**src/rtl/exu_stage_pkg.sv**
```systemverilog
// Shared definitions for the RV32I execute stage: widths, instruction kinds,
// ALU funct3 codes and the operand-register bundle layout.
package exu_stage_pkg;

  localparam int XLEN = 32;
  localparam int RA_W = 5;

  localparam logic [2:0] KIND_OP    = 3'd0;
  localparam logic [2:0] KIND_OPIMM = 3'd1;
  localparam logic [2:0] KIND_LUI   = 3'd2;
  localparam logic [2:0] KIND_AUIPC = 3'd3;
  localparam logic [2:0] KIND_LINK  = 3'd4;

  localparam logic [2:0] F3_ADD  = 3'd0;
  localparam logic [2:0] F3_SLL  = 3'd1;
  localparam logic [2:0] F3_SLT  = 3'd2;
  localparam logic [2:0] F3_SLTU = 3'd3;
  localparam logic [2:0] F3_XOR  = 3'd4;
  localparam logic [2:0] F3_SR   = 3'd5;
  localparam logic [2:0] F3_OR   = 3'd6;
  localparam logic [2:0] F3_AND  = 3'd7;

  localparam logic [6:0] FUNCT7_SUB  = 7'h20;
  localparam logic [6:0] FUNCT7_NONE = 7'h00;

  typedef struct packed {
    logic [XLEN-1:0] pc;
    logic [XLEN-1:0] rs1;
    logic [XLEN-1:0] rs2;
    logic [XLEN-1:0] imm;
    logic [2:0]      funct3;
    logic [6:0]      funct7;
    logic [2:0]      kind;
    logic [RA_W-1:0] rd;
    logic            wen;
  } a_entry_t;

endpackage

```
**src/rtl/exu_stage_alu.sv**
```systemverilog
// Combinational RV32I integer ALU; funct7 == SUB selects subtract / arithmetic shift.
module exu_stage_alu
  import exu_stage_pkg::*;
(
  input  logic [2:0]      funct3,
  input  logic [6:0]      funct7,
  input  logic [XLEN-1:0] op_a,
  input  logic [XLEN-1:0] op_b,
  output logic [XLEN-1:0] result
);

  logic                   alt;
  logic [4:0]             shamt;
  logic signed [XLEN-1:0] sra_v;
  logic [XLEN-1:0]        srl_v;

  always_comb begin
    alt    = (funct7 == FUNCT7_SUB);
    shamt  = op_b[4:0];
    sra_v  = $signed(op_a) >>> shamt;
    srl_v  = op_a >> shamt;
    result = '0;
    case (funct3)
      F3_ADD:  result = alt ? (op_a - op_b) : (op_a + op_b);
      F3_SLL:  result = op_a << shamt;
      F3_SLT:  result = {{(XLEN-1){1'b0}}, ($signed(op_a) < $signed(op_b))};
      F3_SLTU: result = {{(XLEN-1){1'b0}}, (op_a < op_b)};
      F3_XOR:  result = op_a ^ op_b;
      F3_SR:   result = alt ? sra_v : srl_v;
      F3_OR:   result = op_a | op_b;
      F3_AND:  result = op_a & op_b;
      default: result = '0;
    endcase
  end

endmodule

```
**src/rtl/exu_stage.sv**
```systemverilog
// Two-register execute stage: A holds the decoded operand bundle, B holds the
// result bundle for writeback. Full throughput, back-pressure, synchronous flush.
module exu_stage
  import exu_stage_pkg::*;
(
  input  logic            clk,
  input  logic            rst,
  input  logic            in_valid,
  output logic            in_ready,
  input  logic [XLEN-1:0] in_pc,
  input  logic [XLEN-1:0] in_rs1,
  input  logic [XLEN-1:0] in_rs2,
  input  logic [XLEN-1:0] in_imm,
  input  logic [2:0]      in_funct3,
  input  logic [6:0]      in_funct7,
  input  logic [2:0]      in_kind,
  input  logic [RA_W-1:0] in_rd,
  input  logic            in_wen,
  input  logic            flush,
  output logic            out_valid,
  input  logic            out_ready,
  output logic [XLEN-1:0] out_result,
  output logic [RA_W-1:0] out_rd,
  output logic            out_wen
);

  // Handshake: a transfer happens on a rising edge where valid and ready are
  // both high; the producer holds payload while valid & ~ready.

  a_entry_t        a_q, a_d;
  logic            a_valid_q, a_valid_d;
  logic            b_valid_q, b_valid_d;
  logic [XLEN-1:0] b_result_q, b_result_d;
  logic [RA_W-1:0] b_rd_q, b_rd_d;
  logic            b_wen_q, b_wen_d;

  logic            a_adv;
  logic            in_fire;
  logic [2:0]      alu_f3;
  logic [6:0]      alu_f7;
  logic [XLEN-1:0] alu_a, alu_b, alu_res, link_sum, stage_res;

  always_comb begin
    alu_a  = a_q.rs1;
    alu_b  = a_q.rs2;
    alu_f3 = a_q.funct3;
    alu_f7 = a_q.funct7;
    case (a_q.kind)
      KIND_OPIMM: begin
        alu_b  = a_q.imm;
        // Only SRAI carries a real funct7 bit (imm[10]); ADDI must never subtract.
        alu_f7 = (a_q.funct3 == F3_SR && a_q.imm[10]) ? FUNCT7_SUB : FUNCT7_NONE;
      end
      KIND_AUIPC: begin
        alu_a  = a_q.pc;
        alu_b  = a_q.imm;
        alu_f3 = F3_ADD;
        alu_f7 = FUNCT7_NONE;
      end
      default: ;
    endcase
  end

  exu_stage_alu u_alu (
    .funct3 (alu_f3),
    .funct7 (alu_f7),
    .op_a   (alu_a),
    .op_b   (alu_b),
    .result (alu_res)
  );

  always_comb begin
    link_sum = a_q.pc + XLEN'(4);
    case (a_q.kind)
      KIND_LUI:  stage_res = a_q.imm;
      KIND_LINK: stage_res = link_sum;
      default:   stage_res = alu_res;
    endcase
  end

  always_comb begin
    a_adv    = a_valid_q & (~b_valid_q | out_ready);
    in_ready = ~flush & (~a_valid_q | a_adv);
    in_fire  = in_valid & in_ready;

    a_valid_d = flush ? 1'b0 : (in_fire | (a_valid_q & ~a_adv));
    b_valid_d = flush ? 1'b0 : (a_adv | (b_valid_q & ~out_ready));

    a_d = a_q;
    if (in_fire) begin
      a_d.pc     = in_pc;
      a_d.rs1    = in_rs1;
      a_d.rs2    = in_rs2;
      a_d.imm    = in_imm;
      a_d.funct3 = in_funct3;
      a_d.funct7 = in_funct7;
      a_d.kind   = in_kind;
      a_d.rd     = in_rd;
      a_d.wen    = in_wen;
    end

    b_result_d = b_result_q;
    b_rd_d     = b_rd_q;
    b_wen_d    = b_wen_q;
    if (a_adv) begin
      b_result_d = stage_res;
      b_rd_d     = a_q.rd;
      b_wen_d    = a_q.wen & (a_q.rd != '0);
    end
  end

  always_ff @(posedge clk or posedge rst) begin
    if (rst) begin
      a_q        <= '0;
      a_valid_q  <= 1'b0;
      b_valid_q  <= 1'b0;
      b_result_q <= '0;
      b_rd_q     <= '0;
      b_wen_q    <= 1'b0;
    end else begin
      a_q        <= a_d;
      a_valid_q  <= a_valid_d;
      b_valid_q  <= b_valid_d;
      b_result_q <= b_result_d;
      b_rd_q     <= b_rd_d;
      b_wen_q    <= b_wen_d;
    end
  end

  assign out_valid  = b_valid_q;
  assign out_result = b_result_q;
  assign out_rd     = b_rd_q;
  assign out_wen    = b_wen_q;

endmodule

```
**config.mk**
```make
export PLATFORM = asap7
export DESIGN_NAME = exu_stage
export DESIGN_NICKNAME = d
export VERILOG_FILES = /design/src/rtl/exu_stage_pkg.sv /design/src/rtl/exu_stage_alu.sv /design/src/rtl/exu_stage.sv
export SDC_FILE = /design/constraint.sdc
export NUM_CORES = 1
export LEC_CHECK = 0
export BUFFER_PORTS_ARGS = -buffer_cell BUFx2_ASAP7_75t_R
export CORE_AREA = 1 1 23.9 24.1
export CORNER = TC
export CTS_BUF_LIST = BUFx8_ASAP7_75t_R
export DETAILED_ROUTE_END_ITERATION = 6
export DIE_AREA = 0 0 24.9 25.1
export PLACE_DENSITY = 0.76
export SYNTH_ARGS = -nofsm -noshare
export SYNTH_HDL_FRONTEND = slang
export SYNTH_SLANG_ARGS = --single-unit
```
**constraint.sdc**
```tcl
# times in ps, capacitances in fF
create_clock -name clk -period 620 [get_ports clk]
set_input_delay 62 -clock clk [delete_from_list [all_inputs] [get_ports clk]]
set_output_delay 62 -clock clk [all_outputs]
set_load 2 [all_outputs]
```
**asap7_excerpts/config.mk**
```make
# Excerpt of asap7/config.mk
# A value set with ?= is a default, which the design's own settings replace.
export DONT_USE_CELLS          = *x1p*_ASAP7* *xp*_ASAP7*
export DONT_USE_CELLS          += SDF* ICG*
export PLACE_DENSITY ?= 0.60
export MIN_ROUTING_LAYER       ?= M2
export MIN_CLK_ROUTING_LAYER   ?= M4
export MAX_ROUTING_LAYER       ?= M7
```
**asap7_excerpts/tech.lef**
```lef
# Excerpt of asap7/lef/asap7_tech_1x_201209.lef
LAYER M2
  TYPE ROUTING ;
  DIRECTION HORIZONTAL ;
  WIDTH 0.018 ;
  PITCH 0.045 0.036 ;
END M2
LAYER M3
  TYPE ROUTING ;
  DIRECTION VERTICAL ;
  PITCH 0.036 ;
  WIDTH 0.018 ;
END M3
LAYER M4
  TYPE ROUTING ;
  DIRECTION HORIZONTAL ;
  PITCH 0.048 ;
  WIDTH 0.024 ;
END M4
LAYER M5
  TYPE ROUTING ;
  DIRECTION VERTICAL ;
  PITCH 0.048 ;
  WIDTH 0.024 ;
END M5
LAYER M6
  TYPE ROUTING ;
  DIRECTION HORIZONTAL ;
  PITCH 0.064 ;
  WIDTH 0.032 ;
END M6
LAYER M7
  TYPE ROUTING ;
  DIRECTION VERTICAL ;
  PITCH 0.064 ;
  WIDTH 0.032 ;
  TYPE ROUTING ;
  DIRECTION VERTICAL ;
END M7
# Excerpt of asap7/lef/asap7sc7p5t_28_R_1x_220121a.lef
SITE asap7sc7p5t
  CLASS CORE ;
  SIZE 0.054 BY 0.270 ;
END asap7sc7p5t
```
**asap7_excerpts/setRC.tcl**
```tcl
# Excerpt of asap7/setRC.tcl
# kohm/um and fF/um, for estimates until the routed wires are extracted.
set_layer_rc -layer M2 -resistance 4.62311E-02 -capacitance 1.84542E-01
set_layer_rc -layer M3 -resistance 3.63251E-02 -capacitance 1.53955E-01
set_layer_rc -layer M4 -resistance 2.03083E-02 -capacitance 1.89434E-01
set_layer_rc -layer M5 -resistance 1.93005E-02 -capacitance 1.71593E-01
set_layer_rc -layer M6 -resistance 1.18619E-02 -capacitance 1.76146E-01
set_layer_rc -layer M7 -resistance 1.25311E-02 -capacitance 1.47030E-01
set_wire_rc -signal -resistance 3.23151E-02 -capacitance 1.73323E-01
set_wire_rc -clock -resistance 5.13971E-02 -capacitance 1.44549E-01
```
**asap7_excerpts/cells.lib**
```liberty
/* An excerpt, not the whole library; the values are those that the flow read. Cells: for some kinds
   of gate, the type with the most total area after synthesis (run 1). Some cells of the worst setup
   path after layout (run 1) are included. Some of that path's arcs have their delay table, in full.
   Where several tables fit an arc's edges, the slowest sets its delay; tables that set no delay on
   this path are left out. Further tables are examples, with their first few index points only.
   Units and nominal conditions, the same in each file, are given once. Other cells, attributes and
   tables are omitted. */
/* asap7/lib/NLDM/asap7sc7p5t_AO_RVT_TT_nldm_211120.lib.gz */
library (asap7sc7p5t_AO_RVT_TT_nldm_211120) {
  delay_model : table_lookup;
  capacitive_load_unit (1,ff);
  leakage_power_unit : "1pW";
  time_unit : "1ps";
  voltage_unit : "1V";
  input_threshold_pct_fall : 50;
  input_threshold_pct_rise : 50;
  nom_temperature : 25;
  nom_voltage : 0.7;
  output_threshold_pct_fall : 50;
  output_threshold_pct_rise : 50;
  slew_lower_threshold_pct_fall : 10;
  slew_lower_threshold_pct_rise : 10;
  slew_upper_threshold_pct_fall : 90;
  slew_upper_threshold_pct_rise : 90;
  operating_conditions (PVT_0P7V_25C) {
    process : 1;
    temperature : 25;
    voltage : 0.7;
  }
  cell (AO21x1_ASAP7_75t_R) {
    area : 0.08748;
    leakage_power () {
      value : 121.333;
    }
    pin (Y) {
      direction : output;
      function : "(A1 * A2) + (B)";
      max_capacitance : 46.08;
    }
    pin (A1) {
      direction : input;
      capacitance : 0.556025;
    }
    pin (A2) {
      direction : input;
      capacitance : 0.57002;
    }
    pin (B) {
      direction : input;
      capacitance : 0.570737;
    }
  }
}
/* asap7/lib/NLDM/asap7sc7p5t_INVBUF_RVT_TT_nldm_220122.lib.gz */
library (asap7sc7p5t_INVBUF_RVT_TT_nldm_211120) {
  lu_table_template (delay_template_7x7_x1) {
    variable_1 : input_net_transition;
    variable_2 : total_output_net_capacitance;
  }
  cell (BUFx2_ASAP7_75t_R) {
    area : 0.0729;
    leakage_power () {
      value : 136.426;
    }
    pin (Y) {
      direction : output;
      function : "A";
      max_capacitance : 92.16;
    }
    pin (A) {
      direction : input;
      capacitance : 0.534279;
    }
  }
  cell (BUFx6f_ASAP7_75t_R) {
    area : 0.1458;
    pin (Y) {
      direction : output;
      function : "A";
      max_capacitance : 184.32;
      timing () {
        related_pin : "A";
        timing_sense : positive_unate;
        timing_type : combinational;
        cell_fall (delay_template_7x7_x1) {
          index_1 ("5, 10, 20, 40, 80, 160, 320");
          index_2 ("2.88, 5.76, 11.52, 23.04, 46.08, 92.16, 184.32");
          values ( \
            "15.8558, 18.1043, 21.8641, 28.5753, 41.4033, 66.7055, 117.228", \
            "17.6858, 19.9362, 23.7036, 30.4251, 43.2495, 68.5685, 119.083", \
            "21.2604, 23.4789, 27.2467, 33.9522, 46.7578, 72.028, 122.543", \
            "27.2737, 29.6023, 33.501, 40.2615, 53.0502, 78.4474, 128.971", \
            "35.5785, 38.1133, 42.1747, 49.1103, 61.9839, 87.2891, 137.748", \
            "46.8189, 49.6562, 54.0969, 61.3466, 74.2953, 99.6163, 150.213", \
            "62.2754, 65.5446, 70.569, 78.3292, 91.6669, 116.761, 167" \
          );
        }
      }
    }
    pin (A) {
      direction : input;
      capacitance : 1.20287;
    }
  }
}
/* asap7/lib/NLDM/asap7sc7p5t_OA_RVT_TT_nldm_211120.lib.gz */
library (asap7sc7p5t_OA_RVT_TT_nldm_211120) {
  lu_table_template (delay_template_7x7_x1) {
    variable_1 : input_net_transition;
    variable_2 : total_output_net_capacitance;
  }
  power_lut_template (power_template_7x7_x1) {
    variable_1 : input_transition_time;
    variable_2 : total_output_net_capacitance;
  }
  cell (OA211x2_ASAP7_75t_R) {
    area : 0.11664;
    pin (Y) {
      direction : output;
      function : "(A1 * B * C) + (A2 * B * C)";
      max_capacitance : 92.16;
      timing () {
        related_pin : "B";
        timing_sense : positive_unate;
        timing_type : combinational;
        when : "(A1 * A2 * C)";
        cell_fall (delay_template_7x7_x1) {
          index_1 ("5, 10, 20, 40, 80, 160, 320");
          index_2 ("1.44, 2.88, 5.76, 11.52, 23.04, 46.08, 92.16");
          values ( \
            "35.09, 39.0991, 45.5272, 56.2338, 75.6081, 113.393, 188.486", \
            "36.8354, 40.8781, 47.2683, 57.9714, 77.4708, 115.231, 190.341", \
            "40.1358, 44.159, 50.5925, 61.3056, 80.8182, 118.601, 193.693", \
            "47.7278, 51.6978, 58.1822, 68.9126, 88.4301, 126.244, 201.343", \
            "61.6576, 65.7377, 72.195, 82.9658, 102.491, 140.269, 215.308", \
            "82.877, 87.5061, 94.5731, 105.796, 125.486, 163.275, 238.28", \
            "113.474, 118.779, 126.622, 138.773, 158.961, 196.839, 271.905" \
          );
        }
      }
    }
    pin (A1) {
      direction : input;
      capacitance : 0.488092;
    }
    pin (A2) {
      direction : input;
      capacitance : 0.516908;
    }
    pin (B) {
      direction : input;
      capacitance : 0.393812;
    }
    pin (C) {
      direction : input;
      capacitance : 0.404454;
    }
  }
  cell (OA21x2_ASAP7_75t_R) {
    area : 0.10206;
    leakage_power () {
      value : 177.822;
    }
    pin (Y) {
      direction : output;
      function : "(A1 * B) + (A2 * B)";
      max_capacitance : 92.16;
      internal_power () {
        related_pin : "B";
        when : "(!A1 * A2)";
        rise_power (power_template_7x7_x1) {
          index_1 ("5, 10, 20");
          index_2 ("1.44, 2.88, 5.76");
          values ( \
            "0.171632, 0.179926, 0.188341", \
            "0.167973, 0.176017, 0.184647", \
            "0.163838, 0.167562, 0.176935" \
          );
        }
      }
    }
    pin (A1) {
      direction : input;
      capacitance : 0.554684;
    }
    pin (A2) {
      direction : input;
      capacitance : 0.584891;
    }
    pin (B) {
      direction : input;
      capacitance : 0.572654;
    }
  }
}
/* asap7/lib/NLDM/asap7sc7p5t_SEQ_RVT_TT_nldm_220123.lib */
library (asap7sc7p5t_SEQ_RVT_TT_nldm_220123) {
  lu_table_template (delay_template_7x7) {
    variable_1 : input_net_transition;
    variable_2 : total_output_net_capacitance;
  }
  power_lut_template (passive_power_template_7x1) {
    variable_1 : input_transition_time;
  }
  cell (DFFASRHQNx1_ASAP7_75t_R) {
    area : 0.37908;
    leakage_power () {
      value : 288.555;
    }
    pin (QN) {
      direction : output;
      function : "IQN";
      max_capacitance : 46.08;
      timing () {
        related_pin : "CLK";
        timing_sense : non_unate;
        timing_type : rising_edge;
        cell_fall (delay_template_7x7) {
          index_1 ("5, 10, 20, 40, 80, 160, 320");
          index_2 ("0.72, 1.44, 2.88, 5.76, 11.52, 23.04, 46.08");
          values ( \
            "52.3163, 58.133, 67.2161, 80.6453, 102.26, 141.037, 216.121", \
            "54.0278, 59.8579, 68.9454, 82.3745, 103.994, 142.767, 217.848", \
            "57.3852, 63.2169, 72.3062, 85.7377, 107.359, 146.133, 221.215", \
            "63.0432, 68.8819, 77.9739, 91.4094, 113.046, 151.79, 226.828", \
            "71.2421, 77.1001, 86.1947, 99.6339, 121.274, 160.028, 235.072", \
            "82.509, 88.3227, 97.4044, 110.844, 132.466, 171.227, 246.26", \
            "97.6352, 103.419, 112.47, 125.896, 147.549, 186.348, 261.403" \
          );
        }
      }
    }
    pin (CLK) {
      direction : input;
      capacitance : 0.462899;
      internal_power () {
        when : "(!D * !RESETN * !SETN * !QN)";
        rise_power (passive_power_template_7x1) {
          index_1 ("5, 10");
          values ( \
            "0.267014, 0.264108" \
          );
        }
      }
    }
    pin (D) {
      direction : input;
      capacitance : 0.561679;
    }
    pin (RESETN) {
      direction : input;
      capacitance : 0.73979;
    }
    pin (SETN) {
      direction : input;
      capacitance : 1.07945;
    }
    ff (IQN,IQNN) {
      clear : "!SETN";
      clocked_on : "CLK";
      next_state : "!D";
      preset : "!RESETN";
    }
  }
}
```
Yosys cells after proc, flatten, opt, wreduce, memory -nomap -nowiden
Index checks and enable logic that the tools add are counted.
Widths: inputs -> output; s select.
{ "word_totals": {"wordCells": 68, "out_inout_bits": 40, "ff_bits": 187} }
{ "classes": {"n_shift": 3, "bitwise": 18, "n_reduce_logical": 4, "addsub": 3, "n_lt_le_gt_ge": 2, "n_mux": 11, "eq_ne": 13} }
{ "ops": {"columns": ["operator", "n"], "rows": [
  ["$pmux 32 s8", 1],
  ["$mux 32", 4],
  ["$lt 32x32->1", 2],
  ["$pmux 32 s2", 1],
  ["$add 32x3->32 const B", 1],
  ["$add 32x32->32", 1],
  ["$and 32x32->32", 1],
  ["$or 32x32->32", 1],
  ["$shl 32x5->32", 1],
  ["$shr 32x5->32", 1],
  ["$sshr 32x5->32", 1],
  ["$sub 32x32->32", 1],
  ["$xor 32x32->32", 1],
  ["$eq 3x3->1 const B", 6],
  ["$pmux 7 s2", 1],
  ["$eq 3x2->1 const B", 4],
  ["$eq 7x6->1 const B", 1],
  ["$and 1x1->1", 6],
  ["$eq 3x1->1 const B", 2],
  ["$mux 6", 1],
  ["$not 1->1", 5],
  ["$reduce_bool 5->1", 1],
  ["$or 1x1->1", 4],
  ["$logic_not 3->1", 1],
  ["4 further kinds", 5]
]} }

Longest topological paths before layout
Gate-level depths: netlist (run 1).
{ "logic_depth": {"word_depth": 8, "mapped_depth": 17, "mapped_depth_nobuf": 12} }

Hierarchy
Synthesis (run 1) repeated with hierarchy kept, for this count alone.
{ "hier_totals": {"cells_unflattened": 2403, "area_unflattened_um2": 291.498} }
{ "modules_own_cells": {"columns": ["module", "instances", "area_per_inst_um2", "cells_per_inst"], "rows": [
  ["exu_stage", 1, 146.150, 979],
  ["exu_stage_alu", 1, 145.348, 1424]
]} }

Least setup slack after synthesis (run 1)
Ideal clock, no wire load.
{ "synth_timing": {"path_type": "register to register", "start": "register a_q[117] (netlist bit)", "end": "register b_result_q[31], in the netlist out_result[31]", "stages_incl_launch_ff": 13, "setup_ps": 8.5, "arrival_ps": 553.2, "n_path_buf": 0, "path_slack_ps": 58.3, "required_time_ps": 611.5, "path_cell_list": "DFFASRHQNx1 > OR5x1 > OR5x1 > OR3x2 > OR3x1 > OR3x1 > OR4x1 > OR3x1 > XOR2x2 > AO22x1 > OR3x1 > AO21x1 > OA211x2"} }
{ "synth_via": {"elab_chain_len": 5} }
{ "synth_rtl": {"columns": ["item", "line_no", "source"], "rows": [
  ["from (decl)", "exu_stage.sv:30", "a_entry_t a_q, a_d;"],
  ["from (signal assigned)", "exu_stage.sv:114", "a_q <= '0;"],
  ["from (signal assigned)", "exu_stage.sv:121", "a_q <= a_d;"],
  ["$mux 32", "exu_stage.sv:48", "case (a_q.kind)"],
  ["$add 32x32->32 (tied with other cells)", "exu_stage_alu.sv:24", "F3_ADD: result = alt ? (op_a - op_b) : (op_a + op_b);"],
  ["$mux 32, on equally long branches", "exu_stage_alu.sv:24, exu_stage_alu.sv:29", null],
  ["$pmux 32 s8", "exu_stage_alu.sv:23", "case (funct3)"],
  ["$pmux 32 s2 (*)", "exu_stage.sv:74", "case (a_q.kind)"],
  ["to (signal assigned)", "exu_stage.sv:124", "b_result_q <= b_result_d;"],
  ["to (decl)", "exu_stage.sv:33", "logic [XLEN-1:0] b_result_q, b_result_d;"]
]} }
Mark *: on every way between the ends. The rest lies on a longest branch, timed or not.
A chain may end at the register's enable or synchronous reset.

Worst setup path after layout (run 1)
{ "layout_timing": {"start": "register a_q[6] (netlist bit)", "end": "register b_result_q[1], in the netlist out_result[1]"} }
{ "layout_via": {"elab_chain_len": 7} }
{ "layout_rtl": {"columns": ["item", "line_no"], "rows": [
  ["$eq 3x2->1 or $eq 3x1->1 (tied branches)", "exu_stage.sv:48"],
  ["$reduce_or 2->1 (no line)", null],
  ["$mux 32", "exu_stage.sv:48"],
  ["$add 32x32->32 (tied with other cells)", "exu_stage_alu.sv:24"],
  ["$mux 32, on equally long branches", "exu_stage_alu.sv:24, exu_stage_alu.sv:29"],
  ["$pmux 32 s8", "exu_stage_alu.sv:23"],
  ["$pmux 32 s2 (*)", "exu_stage.sv:74"]
]} }
Marked as above.

The excerpt's cells in the synthesized netlist (run 1)
{ "synth_cell_usage": {"columns": ["cell_type", "n", "total_area_um2"], "rows": [
  ["DFFASRHQNx1", 187, 70.888],
  ["OA21x2", 302, 30.822],
  ["AO21x1", 268, 23.445],
  ["BUFx2", 215, 15.674],
  ["OA211x2", 133, 15.513],
  ["other types (36)", 1375, 148.089],
  ["all cells", 2480, 304.430]
]} }

Cell delays on the worst setup path of the routed design (run 1)
Loads are pin plus wire capacitance. Wire resistance can move a delay away from a plain table lookup.
{ "layout_path_start": {"path_type": "register to register", "launch_clk_at_ps": 73.8} }
{ "layout_arcs": {"columns": ["cell_type", "arc", "edges", "wire_delay_in_ps", "input_slew_ps", "fanout", "output_load_fF", "arc_delay_ps"], "rows": [
  ["DFFASRHQNx1", "CLK to QN", "rise to fall", 0.0, 21.7, 2, 3.12, 73.8],
  ["BUFx10", "A to Y", "fall to fall", 0.2, 40.2, 87, 77.35, 51.6],
  ["OA21x2", "A2 to Y", "fall to fall", 31.0, 115.4, 4, 2.97, 52.2],
  ["OR2x2", "B to Y", "fall to fall", 0.1, 19.6, 2, 2.26, 29.1],
  ["BUFx6f", "A to Y", "fall to fall", 0.2, 14.4, 68, 43.88, 26.7],
  ["OA211x2", "B to Y", "fall to fall", 37.1, 124.8, 2, 1.46, 73.6],
  ["OR3x1", "C to Y", "fall to fall", 0.1, 18.6, 3, 2.15, 37.2],
  ["OA211x2", "C to Y", "fall to fall", 0.4, 23.3, 1, 0.67, 41.2],
  ["AO21x1", "B to Y", "fall to fall", 0.0, 15.8, 2, 2.15, 29.0],
  ["AO21x1", "A2 to Y", "fall to fall", 0.3, 21.4, 2, 1.62, 27.3],
  ["OR2x2", "B to Y", "fall to fall", 0.1, 17.3, 1, 0.61, 24.5],
  ["AO21x1", "A1 to Y", "fall to fall", 0.0, 10.1, 1, 0.66, 20.9],
  ["AO222x2", "C2 to Y", "fall to fall", 0.1, 10.1, 1, 0.65, 39.5],
  ["INVx1", "A to Y", "fall to rise", 0.0, 14.5, 1, 0.67, 9.8]
]} }
{ "layout_capture": {"arrival_ps": 680.0, "required_time_ps": 672.6, "path_slack_ps": -7.4} }

==> results by group, run 1 <==
Status
  • Status: finished, violations left
  • Failing checks: setup timing

Run
  • Maxcap violations: 0

Route
  • DRT Pass-1 Iters: 5
  • DRT iter0 DRCs: about 1.1k
  • WL M4: between 2000 and 2500 µm
  • Final wirelength: 9859 µm
  • Via count: ~28k
  • Vias per std cell: 9.635
  • Routed WL per cell: around 3.3 µm
  • Final ANT Viol Nets: 0
  • DRC viols: 0
  • M3 WL: approximately 4200 µm
  • Wire length on M2: 3044 µm

Finish
  • Non-filler instance count after layout: 2944
  • Fill cells: 2763
  • Final nets: 2913
  • Layout cell share with drive strength beyond 1: 43.33%
  • Final Core Density: 63.43%
  • Antenna Cells: 0
  • Post-route cell area: approximately 330 µm²
  • P&R area growth vs syn: 9.224%

Place
  • Cell Area, Placed: 323.5 µm²
  • Placer Congestion: 0.7187
  • Post-DP HPWL: slightly below 8000 µm
  • Placed Cells: 2880
  • Buffers added on ports: 191

Synth
  • Synth warnings: 1
  • Compound-Gate Fraction of Synth Area: 40.12%
  • Largest family of logic cells by synthesized area: compound AO/OA/AOI/OAI gates
  • Mapped Area: 304.4 µm²
  • Asr flop ratio synth: between 90% and 100%
  • Seq/Total Area, Yosys: 23.29%
  • Dominant synthesized flop cell: DFFASRHQNx1
  • Count of state elements after synthesis: 187
  • Simple-gate share of the synthesized area: 22.78%
  • Avg Inst Size Synth: about 0.12 µm²
  • Xor and xnor area share after synthesis: 3.846%
  • Adder-cell share of the synthesized area: 2.672%
  • Cells after Synth: roughly 2.5k
  • Library cells used by synthesis: 41

Floorplan
  • Die Area: 625.0 µm²
  • Initial core utilization: 58.07%
  • Vert. Die Dim: 25.10 µm
  • Chip Width: 24.90 µm
  • Placement row count: 85
  • Ports: between 150 and 200
  • Core ar.: 524.2 µm²

Critical path
  • Slowest CP cell: DFFASRHQNx1
  • Worst Path Required: between 600 and 700 ps
  • Crit-path cells: BUFx10 -> OA21x2 -> OR2x2 -> BUFx6f -> OA211x2 -> OR3x1 -> OA211x2 -> AO21x1 -> AO21x1 -> OR2x2 -> AO21x1 -> AO222x2 -> INVx1
  • Maximum fanout along the worst path: 87
  • CP most frequent cell: AO21x1
  • Max incr delay on CP: roughly 74 ps
  • Setup CP Type: flop to flop
  • CP Launch Type: flop
  • Gate family responsible for the most delay along the worst path: compound AO/OA/AOI/OAI gates
  • CP endpoint kind: flop
  • Arrival @ worst endpoint: 680 ps
  • Buffers and inverters on the worst path: 3

Pwr
  • Peak VDD IR: about 2200 µV
  • PwrDens: 7103 mW/mm²
  • P_leak: ~240 nW

Timing
  • Endpoints failing setup: 2
  • Final period utilization: 101.2%
  • Max Slew Vio Count: 0
  • Final setup margin: -7.388 ps
  • Slew @ Worst Pin: 241.6 ps
  • Slew HR: 24.49%
  • TNS Setup: -9.914 ps
  • RSZ-0062 raised after global routing: no
  • Period minus WS final: 627.4 ps
  • Max Freq: 1.594 GHz
  • Fin. Hold Viols: 0
  • Hold Slack: 4.005 ps
  • Worst clock skew: approximately 13 ps

Clock network
  • CTS Root Cell: BUFx8
  • Clk Latency, worst-skew pair: 79 ps
  • CTS resizes: 0
  • Cts bufs inserted: 17
  • Clk sinks: about 190
  • CTS tree: done
  • CTS clk-pin slew, worst paths: 23 ps
  • H-tree levels: 4
  • Clk buf depth: 2

Worst hold path
  • Hold crit path type: input port to flop

Global route
  • GRT Residual Overflow: 0
  • Largest net degree at the start of global routing: 94
  • Vias in the first global route: 23.69k
  • First-pass GRT wire length: 14150 µm
  • Gr usage total: a little under a fifth
[power by group]
part	switching (W)	internal [W]	leakage, nW	total, W
sequential	0.0000551	0.000402	35.1	0.000457
combinational	0.000858	0.000762	200	0.00162
clock	0.000170	0.000116	7.06	0.000286
total	0.00108	0.00128	242	0.00236
[repair_timing]
item	in CTS	in global routing
setup buffers	0	0
hold buffers	1	31
endpoints found under the hold margin	1	38
endpoints found under the setup margin	0	0
[worst register-to-register path: stages (launching register included)]
cell and delay (ps):
DFFASRHQNx1 74, BUFx10 52, OA21x2 83, OR2x2 29, BUFx6f 27, OA211x2 111, OR3x1 37, OA211x2 42
AO21x1 29, AO21x1 28, OR2x2 25, AO21x1 21, AO222x2 40, INVx1 10
[sequential cells by signal, indices dropped and copies added, names as in the netlist]
name	count
out_result	32
a_q	147
out_rd	5
a_valid_q	1
out_wen	1
out_valid	1
[cells in the final DEF, fill, tap and decap left out, types with 19 or more instances in the layout]
| cell type | netlist | routed |
|---|---|---|
| AND2x2 | 107 | 107 |
| AND3x1 | 62 | 62 |
| AND4x1 | 62 | 62 |
| AO21x1 | 268 | 268 |
| AO221x1 | 65 | 65 |
| AO31x2 | 21 | 21 |
| AOI21x1 | 27 | 27 |
| BUFx2 | 215 | 223 |
| BUFx3 | 0 | 45 |
| DFFASRHQNx1 | 187 | 187 |
| INVx1 | 147 | 144 |
| MAJx2 | 62 | 62 |
| NAND2x1 | 155 | 155 |
| NOR2x1 | 51 | 51 |
| OA211x2 | 133 | 133 |
| OA21x2 | 302 | 302 |
| OA22x2 | 19 | 19 |
| OA31x2 | 39 | 39 |
| OAI21x1 | 43 | 43 |
| OR2x2 | 84 | 84 |
| OR3x1 | 130 | 130 |
| OR4x1 | 86 | 86 |
| TIEHIx1 | 1 | 187 |
| XNOR2x2 | 59 | 59 |
[per-layer routing]
metal | part of all wire (%) | global-route usage, %
M2 | 31 | 42.63
M5 | 4.2 | 5.237
M4 | 22 | 11.21
M7 | 0 | 0
M3 | 43 | 31.78
M6 | 0.32 | 0.2225
[area by class of cell]
cell class                 count  area (µm²)  share of cell area, %
clock buffer                  17       2.974                 0.8945
clock inverter                15       3.747                  1.127
inverter                     148       6.590                  1.982
multi-input combinational   1929       211.3                  63.56
sequential                   187       70.89                  21.32
tap                          170       4.957                  1.491
tie                          187       8.179                  2.460
timing repair buffer         291       23.84                  7.169
[cells by family (layout without fill, tap and decap cells)]
| family | Yosys count | count (layout) |
|---|---|---|
| adders and majority gates | 62 | 62 |
| xor gates and xnor gates | 73 | 73 |
| and+or+nand+nor | 759 | 759 |
| other | 1 | 187 |
| AOI/OAI and AO/OA | 1035 | 1035 |
| buffers and inverters | 363 | 471 |
| DFF | 187 | 187 |
[cell usage after synthesis (51+ instances only)]
library cell / count / area, µm²
NAND2x1: 155 / 13.56
OA21x2: 302 / 30.82
AND3x1: 62 / 5.424
NOR2x1: 51 / 4.461
AO221x1: 65 / 9.477
OR4x1: 86 / 8.777
AO21x1: 268 / 23.44
AND4x1: 62 / 6.328
OR3x1: 130 / 11.37
OA211x2: 133 / 15.51
OR2x2: 84 / 7.348
BUFx2: 215 / 15.67
DFFASRHQNx1: 187 / 70.89
AND2x2: 107 / 9.360
MAJx2: 62 / 8.136
INVx1: 147 / 6.430
XNOR2x2: 59 / 9.462
[worst paths after layout]
kind	startpoint	endpoint	slack, ps	cells after the start
min	in_rs1[28]	a_q[111]	4	2
min in group asynchronous	rst	a_q[9]	14	3
max reg2reg	a_q[6]	out_result[1]	-7	13
max	a_q[6]	out_result[1]	-7	13
max in group asynchronous	rst	out_result[0]	435	4
min reg2reg	out_wen	out_wen	57	1
[through the flow]
step,setup slack [ps],power (W)
floorplan,46.67,0.001787
global placement,46.47,0.002023
detailed placement,42.11,0.002033
CTS,35.08,0.002314
global route,10.37,0.002406
finish,-7.388,0.002362
Power figures use the tool's default switching activity.
==> run 2: changes to the inputs <==
CORE_AREA = 1 1 24.3 24.5   (was 1 1 23.9 24.1)
DIE_AREA = 0 0 25.3 25.5   (was 0 0 24.9 25.1)
clock period = 535 ps   (was 620 ps; I/O delays follow)
==> run 2 against run 1 <==
Compared with the run above:
- the flow still finishes with violations (setup timing)
- combinational power is 27% higher
- cell count is 10% higher
- clock power rose by 19%
- setup slack got worse by 8.7 ps
- sequential power rose by 16%
- fmax increased by 14%
- first-iteration DRC count up 7.0%
- routed wire length is 6.2% higher
- power up 24%
- clock-buffer cell count unchanged
- critical path type unchanged
==> results by group, run 2 (same netlist as run 1, synthesis figures left out) <==
Critical path
  • CP endpoint kind: flop
  • Register-to-register setup slack: -16 ps (-9 ps)
  • Worst Path Required: 589 ps (-83 ps)
  • R2r endpoint: out_result[31]
  • Arrival @ worst endpoint: 605 ps (-75 ps)
  • Crit-path cells: BUFx3 -> BUFx6f -> BUFx16f -> AO21x1 -> AND2x2 -> XNOR2x2 -> OR2x2 -> OR3x1 -> OA221x2 -> OA211x2 -> AO221x1 -> XOR2x2 -> AO21x1 -> OA211x2
  • CP Launch Type: flop
  • Maximum fanout along the worst path: 43 (-51%)
  • Gate family responsible for the most delay along the worst path: compound AO/OA/AOI/OAI gates
  • Max incr delay on CP: 66 ps (-8 ps)
  • RR Startpoint: a_q[8]
  • Buffers and inverters on the worst path: 3 (unchanged)
  • Slowest CP cell: DFFASRHQNx1
  • Register-to-Register Path Depth: 14 (+1)
  • Setup CP Type: flop to flop

Timing
  • Endpoints failing setup: 14 (+12)
  • Final setup margin: -16.05 ps (-8.664 ps)
  • Final period utilization: 103.0% (+1.8 points)
  • Slew @ Worst Pin: 232.5 ps (-9.078 ps)
  • Max Freq: 1.815 GHz (+14%)
  • RSZ-0062 raised after global routing: yes
  • Period minus WS final: 551.1 ps (-76.34 ps)
  • Worst clock skew: 14.36 ps (+1.428 ps)
  • Max Slew Vio Count: 0 (unchanged)
  • Slew HR: 27.33% (+2.8 points)
  • Fin. Hold Viols: 0 (unchanged)

Clock network
  • H-tree levels: 4 (unchanged)
  • CTS tree: done
  • Clk sinks: 187 (unchanged)
  • CTS clk-pin slew, worst paths: 25 ps (+2 ps)
  • Clk buf depth: 2 (unchanged)
  • Clk Latency, worst-skew pair: 81 ps (+2 ps)
  • CTS Root Cell: BUFx8
  • Cts bufs inserted: 17 (unchanged)

Finish
  • P&R area growth vs syn: 18.77%
  • Commonest non-fill, non-tap cell in the layout: BUFx2
  • Fill cells: 2627 (-4.9%)
  • Layout cell share with drive strength beyond 1: 49.67% (+6.3 points)
  • Final nets: 3213 (+10%)
  • Multi-input gate area: 212.7 µm² (+0.65%)
  • Antenna Cells: 0 (unchanged)
  • Largest register by flop count: a_q
  • Max FFs per register: 147 (unchanged)
  • Register area: 70.89 µm² (unchanged)
  • Commonest cells after routing, fill and taps aside: 344 x BUFx2, 302 x OA21x2, 258 x AO21x1

Route
  • Routed WL per cell: 3.225 µm (-3.7%)
  • Final ANT Viol Nets: 0 (unchanged)
  • Via count: 29.95k (+5.6%)
  • Final wirelength: 10470 µm (+6.2%)
  • DRT iter0 DRCs: 1211 (+7.0%)
  • DRT Pass-1 Iters: 5 (unchanged)
  • DRC viols: 0 (unchanged)
  • Vias per std cell: 9.225 (-4.3%)

Global route
  • First-pass GRT wire length: 14900 µm (+5.2%)
  • GR Util M3: 34.89% (+3.1 points)
  • GRT M2 Usage: 42.41% (-0.21 points)
  • GR Util M4: 10.56% (-0.65 points)
  • GR peak layer: M2
  • Gr usage total: 18.70% (+0.40 points)
  • Largest net degree at the start of global routing: 86 (-8.5%)
  • Vias in the first global route: 25.31k (+6.9%)
  • GRT Residual Overflow: 0 (unchanged)

Pwr
  • Peak VDD IR: 2729 µV (+26%)
  • PwrDens: 8077 mW/mm² (+14%)
  • Tot Pwr: 0.002920 W (+24%)
  • P_leak: 281.5 nW (+16%)

Floorplan
  • Chip Width: 25.30 µm (+1.6%)
  • Placement row count: 86 (+1.2%)
  • Initial core utilization: 56.33% (-1.7 points)
  • Ports: 192 (unchanged)
  • Core ar.: 540.4 µm² (+3.1%)
  • Vert. Die Dim: 25.50 µm (+1.6%)
  • Die Area: 645.2 µm² (+3.2%)

Place
  • Post-DP HPWL: 8015 µm (+3.5%)
  • Buffers added on ports: 191 (unchanged)
  • Placer Congestion: 0.7181 (about the same)
  • Setup WS pre-CTS: -4.742 ps (-46.85 ps)

Worst hold path
  • Hold crit path type: input port to asynchronous set/reset pin

Status
  • Failing checks: setup timing
  • Status: finished, violations left

Run
  • Maxcap violations: 0 (unchanged)
run 2: changes by cell type in the layout (fill, tap and decap cells not counted), sizes merged:
cell | before | now
BUF | 308 | 604
XNOR2 | 59 | 61
INV | 154 | 157
CKINVDC | 9 | 8
run 2: area by class of cell:
class / count / share of cell area, %
Timing Repair inverter: 2 / 0.04032
Multi-Input combinational cell: 1931 / 58.83
Sequential cell: 187 / 19.61
Tie cell: 187 / 2.262
Tap cell: 172 / 1.387
Inverter: 148 / 1.835
Clock buffer: 17 / 0.8226
Clock inverter: 15 / 1.052
Timing Repair Buffer: 587 / 14.17
run 2: worst min-delay path, cell delays in order:
cell and delay, ps:
BUFx2 15, BUFx2 20, INVx5 35
run 2: how the worst max path moves through the flow:
stage             start             end  cells after the start  slack (ps)
2_1_floorplan  a_q[117]  out_result[31]                     12         -16
3_3_place_gp     a_q[6]  out_result[31]                     13        -0.5
3_5_place_dp     a_q[6]  out_result[31]                     13          -5
4_1_cts          a_q[8]  out_result[31]                     15        -0.9
5_1_grt          a_q[8]  out_result[31]                     14         -18
6_report         a_q[8]  out_result[31]                     14         -16
run 2: repair_timing:
action,CTS,global route
setup buffers,9,22
pin swaps,13,55
gates cloned,8,7
setup endpoints to repair,10,29
hold buffers,142,9
gates resized for setup,19,57
hold endpoints to repair,153,9
run 2: where the power goes:
group / internal (W) / switching, W / total [W]
registers: 0.000466 / 0.0000626 / 0.000528
clock network: 0.000138 / 0.000204 / 0.000341
logic: 0.00101 / 0.00104 / 0.00205
run 2: routing by layer:
layer / routed length (µm) / vias up
M7: 7 / -
M6: 17 / 4
M5: 399 / 23
M4: 2200 / 425
M3: 4688 / 3569
M2: 3156 / 15680
M1: - / 10250
run 2: through the flow:
step	std cells	TNS, ps	utilization, %	hold slack, ps	area [µm²]
2_1_floorplan	2666	-19.62	-	48.11	312.6
3_3_place_gp	3017	-0.4600	62.25	57.31	336.4
3_5_place_dp	3017	-10.19	62.25	57.49	336.4
4_1_cts	3208	-0.8953	65.87	0.05693	356.0
5_1_grt	3246	-132.7	66.91	4.685	361.6
6_report	3246	-103.8	66.91	7.271	361.6
==> run 3: changes to the inputs <==
PLACE_DENSITY = 0.8   (was 0.76)
==> run 3 against run 2 <==
Compared with the run above:
- the run still ends with setup timing unresolved
- sequential cell count unchanged
- cell area decreased by 1.3%
- worst hold slack got worse by 2.6 ps
- sequential power about the same
- clock skew decreased by 0.52 ps
- first-iteration DRC count increased by 4.4%
- largest cell class unchanged
==> results by group, run 3 (same netlist as run 1, synthesis figures left out) <==
Floorplan
  • Die Area: 645.2 µm² (unchanged)
  • Vert. Die Dim: 25.50 µm (unchanged)
  • Chip Width: 25.30 µm (unchanged)
  • Core ar.: 540.4 µm² (unchanged)
  • Placement row count: 86 (unchanged)
  • Ports: 192 (unchanged)
  • Initial core utilization: 56.33% (unchanged)

Critical path
  • Maximum fanout along the worst path: 35 (-19%)
  • CP endpoint kind: flop
  • CP Launch Type: flop
  • Arrival @ worst endpoint: 588 ps (-18 ps)
  • Worst Path Required: 583 ps (-7 ps)
  • Register-to-register setup slack: -5 ps (+11 ps)
  • Setup CP Type: flop to flop

Global route
  • GRT M2 Usage: 41.94% (-0.47 points)
  • Largest net degree at the start of global routing: 111 (+29%)
  • Gr usage total: 18.66% (-0.040 points)
  • GR peak layer: M2
  • GR Util M4: 10.37% (-0.19 points)
  • GRT Residual Overflow: 0 (unchanged)
  • Vias in the first global route: 25.33k (+0.099%)
  • GR Util M3: 34.65% (-0.24 points)
  • First-pass GRT wire length: 14890 µm (about the same)

Finish
  • Final Core Density: 66.01% (-0.89 points)
  • Max FFs per register: 147 (unchanged)
  • P&R area growth vs syn: 17.19%
  • Final nets: 3197 (-0.50%)
  • Commonest cells after routing, fill and taps aside: 339 x BUFx2, 302 x OA21x2, 265 x AO21x1
  • Largest register by flop count: a_q
  • Layout cell share with drive strength beyond 1: 48.76% (-0.92 points)
  • Post-route cell area: 356.8 µm² (-1.3%)
  • Non-filler instance count after layout: 3230 (-0.49%)
  • Antenna Cells: 0 (unchanged)
  • Commonest non-fill, non-tap cell in the layout: BUFx2

Place
  • Setup WS pre-CTS: 2.811 ps (+7.553 ps)
  • Placer Congestion: 0.7731 (+7.7%)
  • Cell Area, Placed: 337.3 µm² (+0.25%)
  • Buffers added on ports: 191 (unchanged)
  • Post-DP HPWL: 8142 µm (+1.6%)
  • Placed Cells: 3030 (+0.43%)

Route
  • DRT Pass-1 Iters: 6 (+1)
  • Final wirelength: 10390 µm (-0.77%)
  • Vias per std cell: 9.279 (+0.58%)
  • DRC viols: 0 (unchanged)
  • M3 WL: 4599 µm (-1.9%)
  • DRT iter0 DRCs: 1264 (+4.4%)
  • Wire length on M2: 3003 µm (-4.8%)
  • Via count: 29.97k (+0.083%)
  • Routed WL per cell: 3.216 µm (-0.28%)
  • WL M4: 2251 µm (+2.3%)
  • Final ANT Viol Nets: 0 (unchanged)

Timing
  • Worst clock skew: 13.84 ps (-0.5248 ps)
  • Max Slew Vio Count: 0 (unchanged)
  • Slew @ Worst Pin: 277.8 ps (+45.28 ps)
  • Period minus WS final: 539.8 ps (-11.27 ps)
  • Fin. Hold Viols: 0 (unchanged)
  • Slew HR: 13.18% (-14 points)
  • RSZ-0062 raised after global routing: yes
  • Endpoints failing setup: 10 (-4)
  • Final setup margin: -4.784 ps (+11.27 ps)
  • Max Freq: 1.853 GHz (+2.1%)
  • Final period utilization: 100.9% (-2.1 points)

Pwr
  • P_leak: 274.5 nW (-2.5%)
  • PwrDens: 7996 mW/mm² (-1.0%)
  • Peak VDD IR: 2767 µV (+1.4%)

Clock network
  • Clk Latency, worst-skew pair: 80 ps (about the same)
  • Clk buf depth: 2 (unchanged)
  • CTS tree: done
  • H-tree levels: 4 (unchanged)
  • CTS Root Cell: BUFx8
  • Clk sinks: 187 (unchanged)
  • CTS clk-pin slew, worst paths: 21 ps (-4 ps)
  • Cts bufs inserted: 17 (unchanged)

Status
  • Failing checks: setup timing
  • Status: finished, violations left

Run
  • Maxcap violations: 0 (unchanged)

Worst hold path
  • Hold crit path type: input port to flop
==> run 3: changes by cell type in the layout (fill, tap and decap cells not counted), moves of 4 or more <==
cell,delta
CKINVDCx10,-4
BUFx12f,-5
AO221x2,-4
AO221x1,+4
AO21x2,-7
AND3x1,+4
BUFx6f,+4
BUFx10,-5
AO21x1,+7
BUFx2,-5
==> run 3: path summary, 6_finish.rpt <==
check,depth (start not counted),start,end
max reg2reg,15,a_q[8],out_result[8]
max,15,a_q[8],out_result[8]
min in group asynchronous,4,rst,a_q[9]
min,2,in_imm[3],a_q[22]
min reg2reg,1,out_result[2],out_result[2]
max in group asynchronous,5,rst,a_q[53]
==> run 3: through the flow <==
step / power, W / TNS (ps) / hold slack (ps)
detailed placement: 0.002458 / 0 / 57.02
floorplan: 0.002069 / -19.62 / 48.11
global route: 0.002900 / -40.48 / 0.6855
CTS: 0.002772 / -1.310 / 0.01422
global placement: 0.002440 / 0 / 56.51
finish: 0.002853 / -30.31 / 4.664
==> run 3: power by group <==
part	internal, W	total, W	switching (W)	leakage, nW
registers	0.000466	0.000529	0.0000630	35.1
clock network	0.000125	0.000300	0.000174	6.05
logic	0.000988	0.00202	0.00104	233
total	0.00158	0.00285	0.00127	275
==> run 3: final cells by class <==
type                            instances  area, µm²
Clock buffer                           17      2.974
Timing Repair Buffer                  574      48.76
Fill cell                            2618      183.7
Tap cell                              172      5.016
Clock inverter                         15      2.770
Timing Repair inverter                  1    0.05832
Multi-Input combinational cell       1929      211.5
Inverter                              148      6.605
Sequential cell                       187      70.89
Tie cell                              187      8.179
==> run 3: worst max-delay path, stage by stage, from the launching register on <==
cell and delay [ps]:
DFFASRHQNx1 63, BUFx3 27, INVx2 19, BUFx12f 26, BUFx6f 34, OA31x2 29
OR4x1 51, OA211x2 50, OR3x1 30, OA21x2 24, AO21x1 23, AO21x1 20
AO21x1 22, OA211x2 35, AO21x1 23, AOI22x1 14
==> run 3: routing by layer <==
layer	part of all wire [%]	up-vias
M6	0.53	6
M2	29	15380
M1	-	10220
M7	0.21	-
M3	44	3763
M5	4.4	62
M4	22	542
==> run 3: what timing repair did <==
action / CTS / global route
pin swaps: 0 / 4
gates cloned: 1 / 5
setup endpoints to repair: 7 / 22
setup buffers: 4 / 11
hold buffers: 145 / 2
resized for setup: 3 / 26
endpoints found under the hold margin: 146 / 2
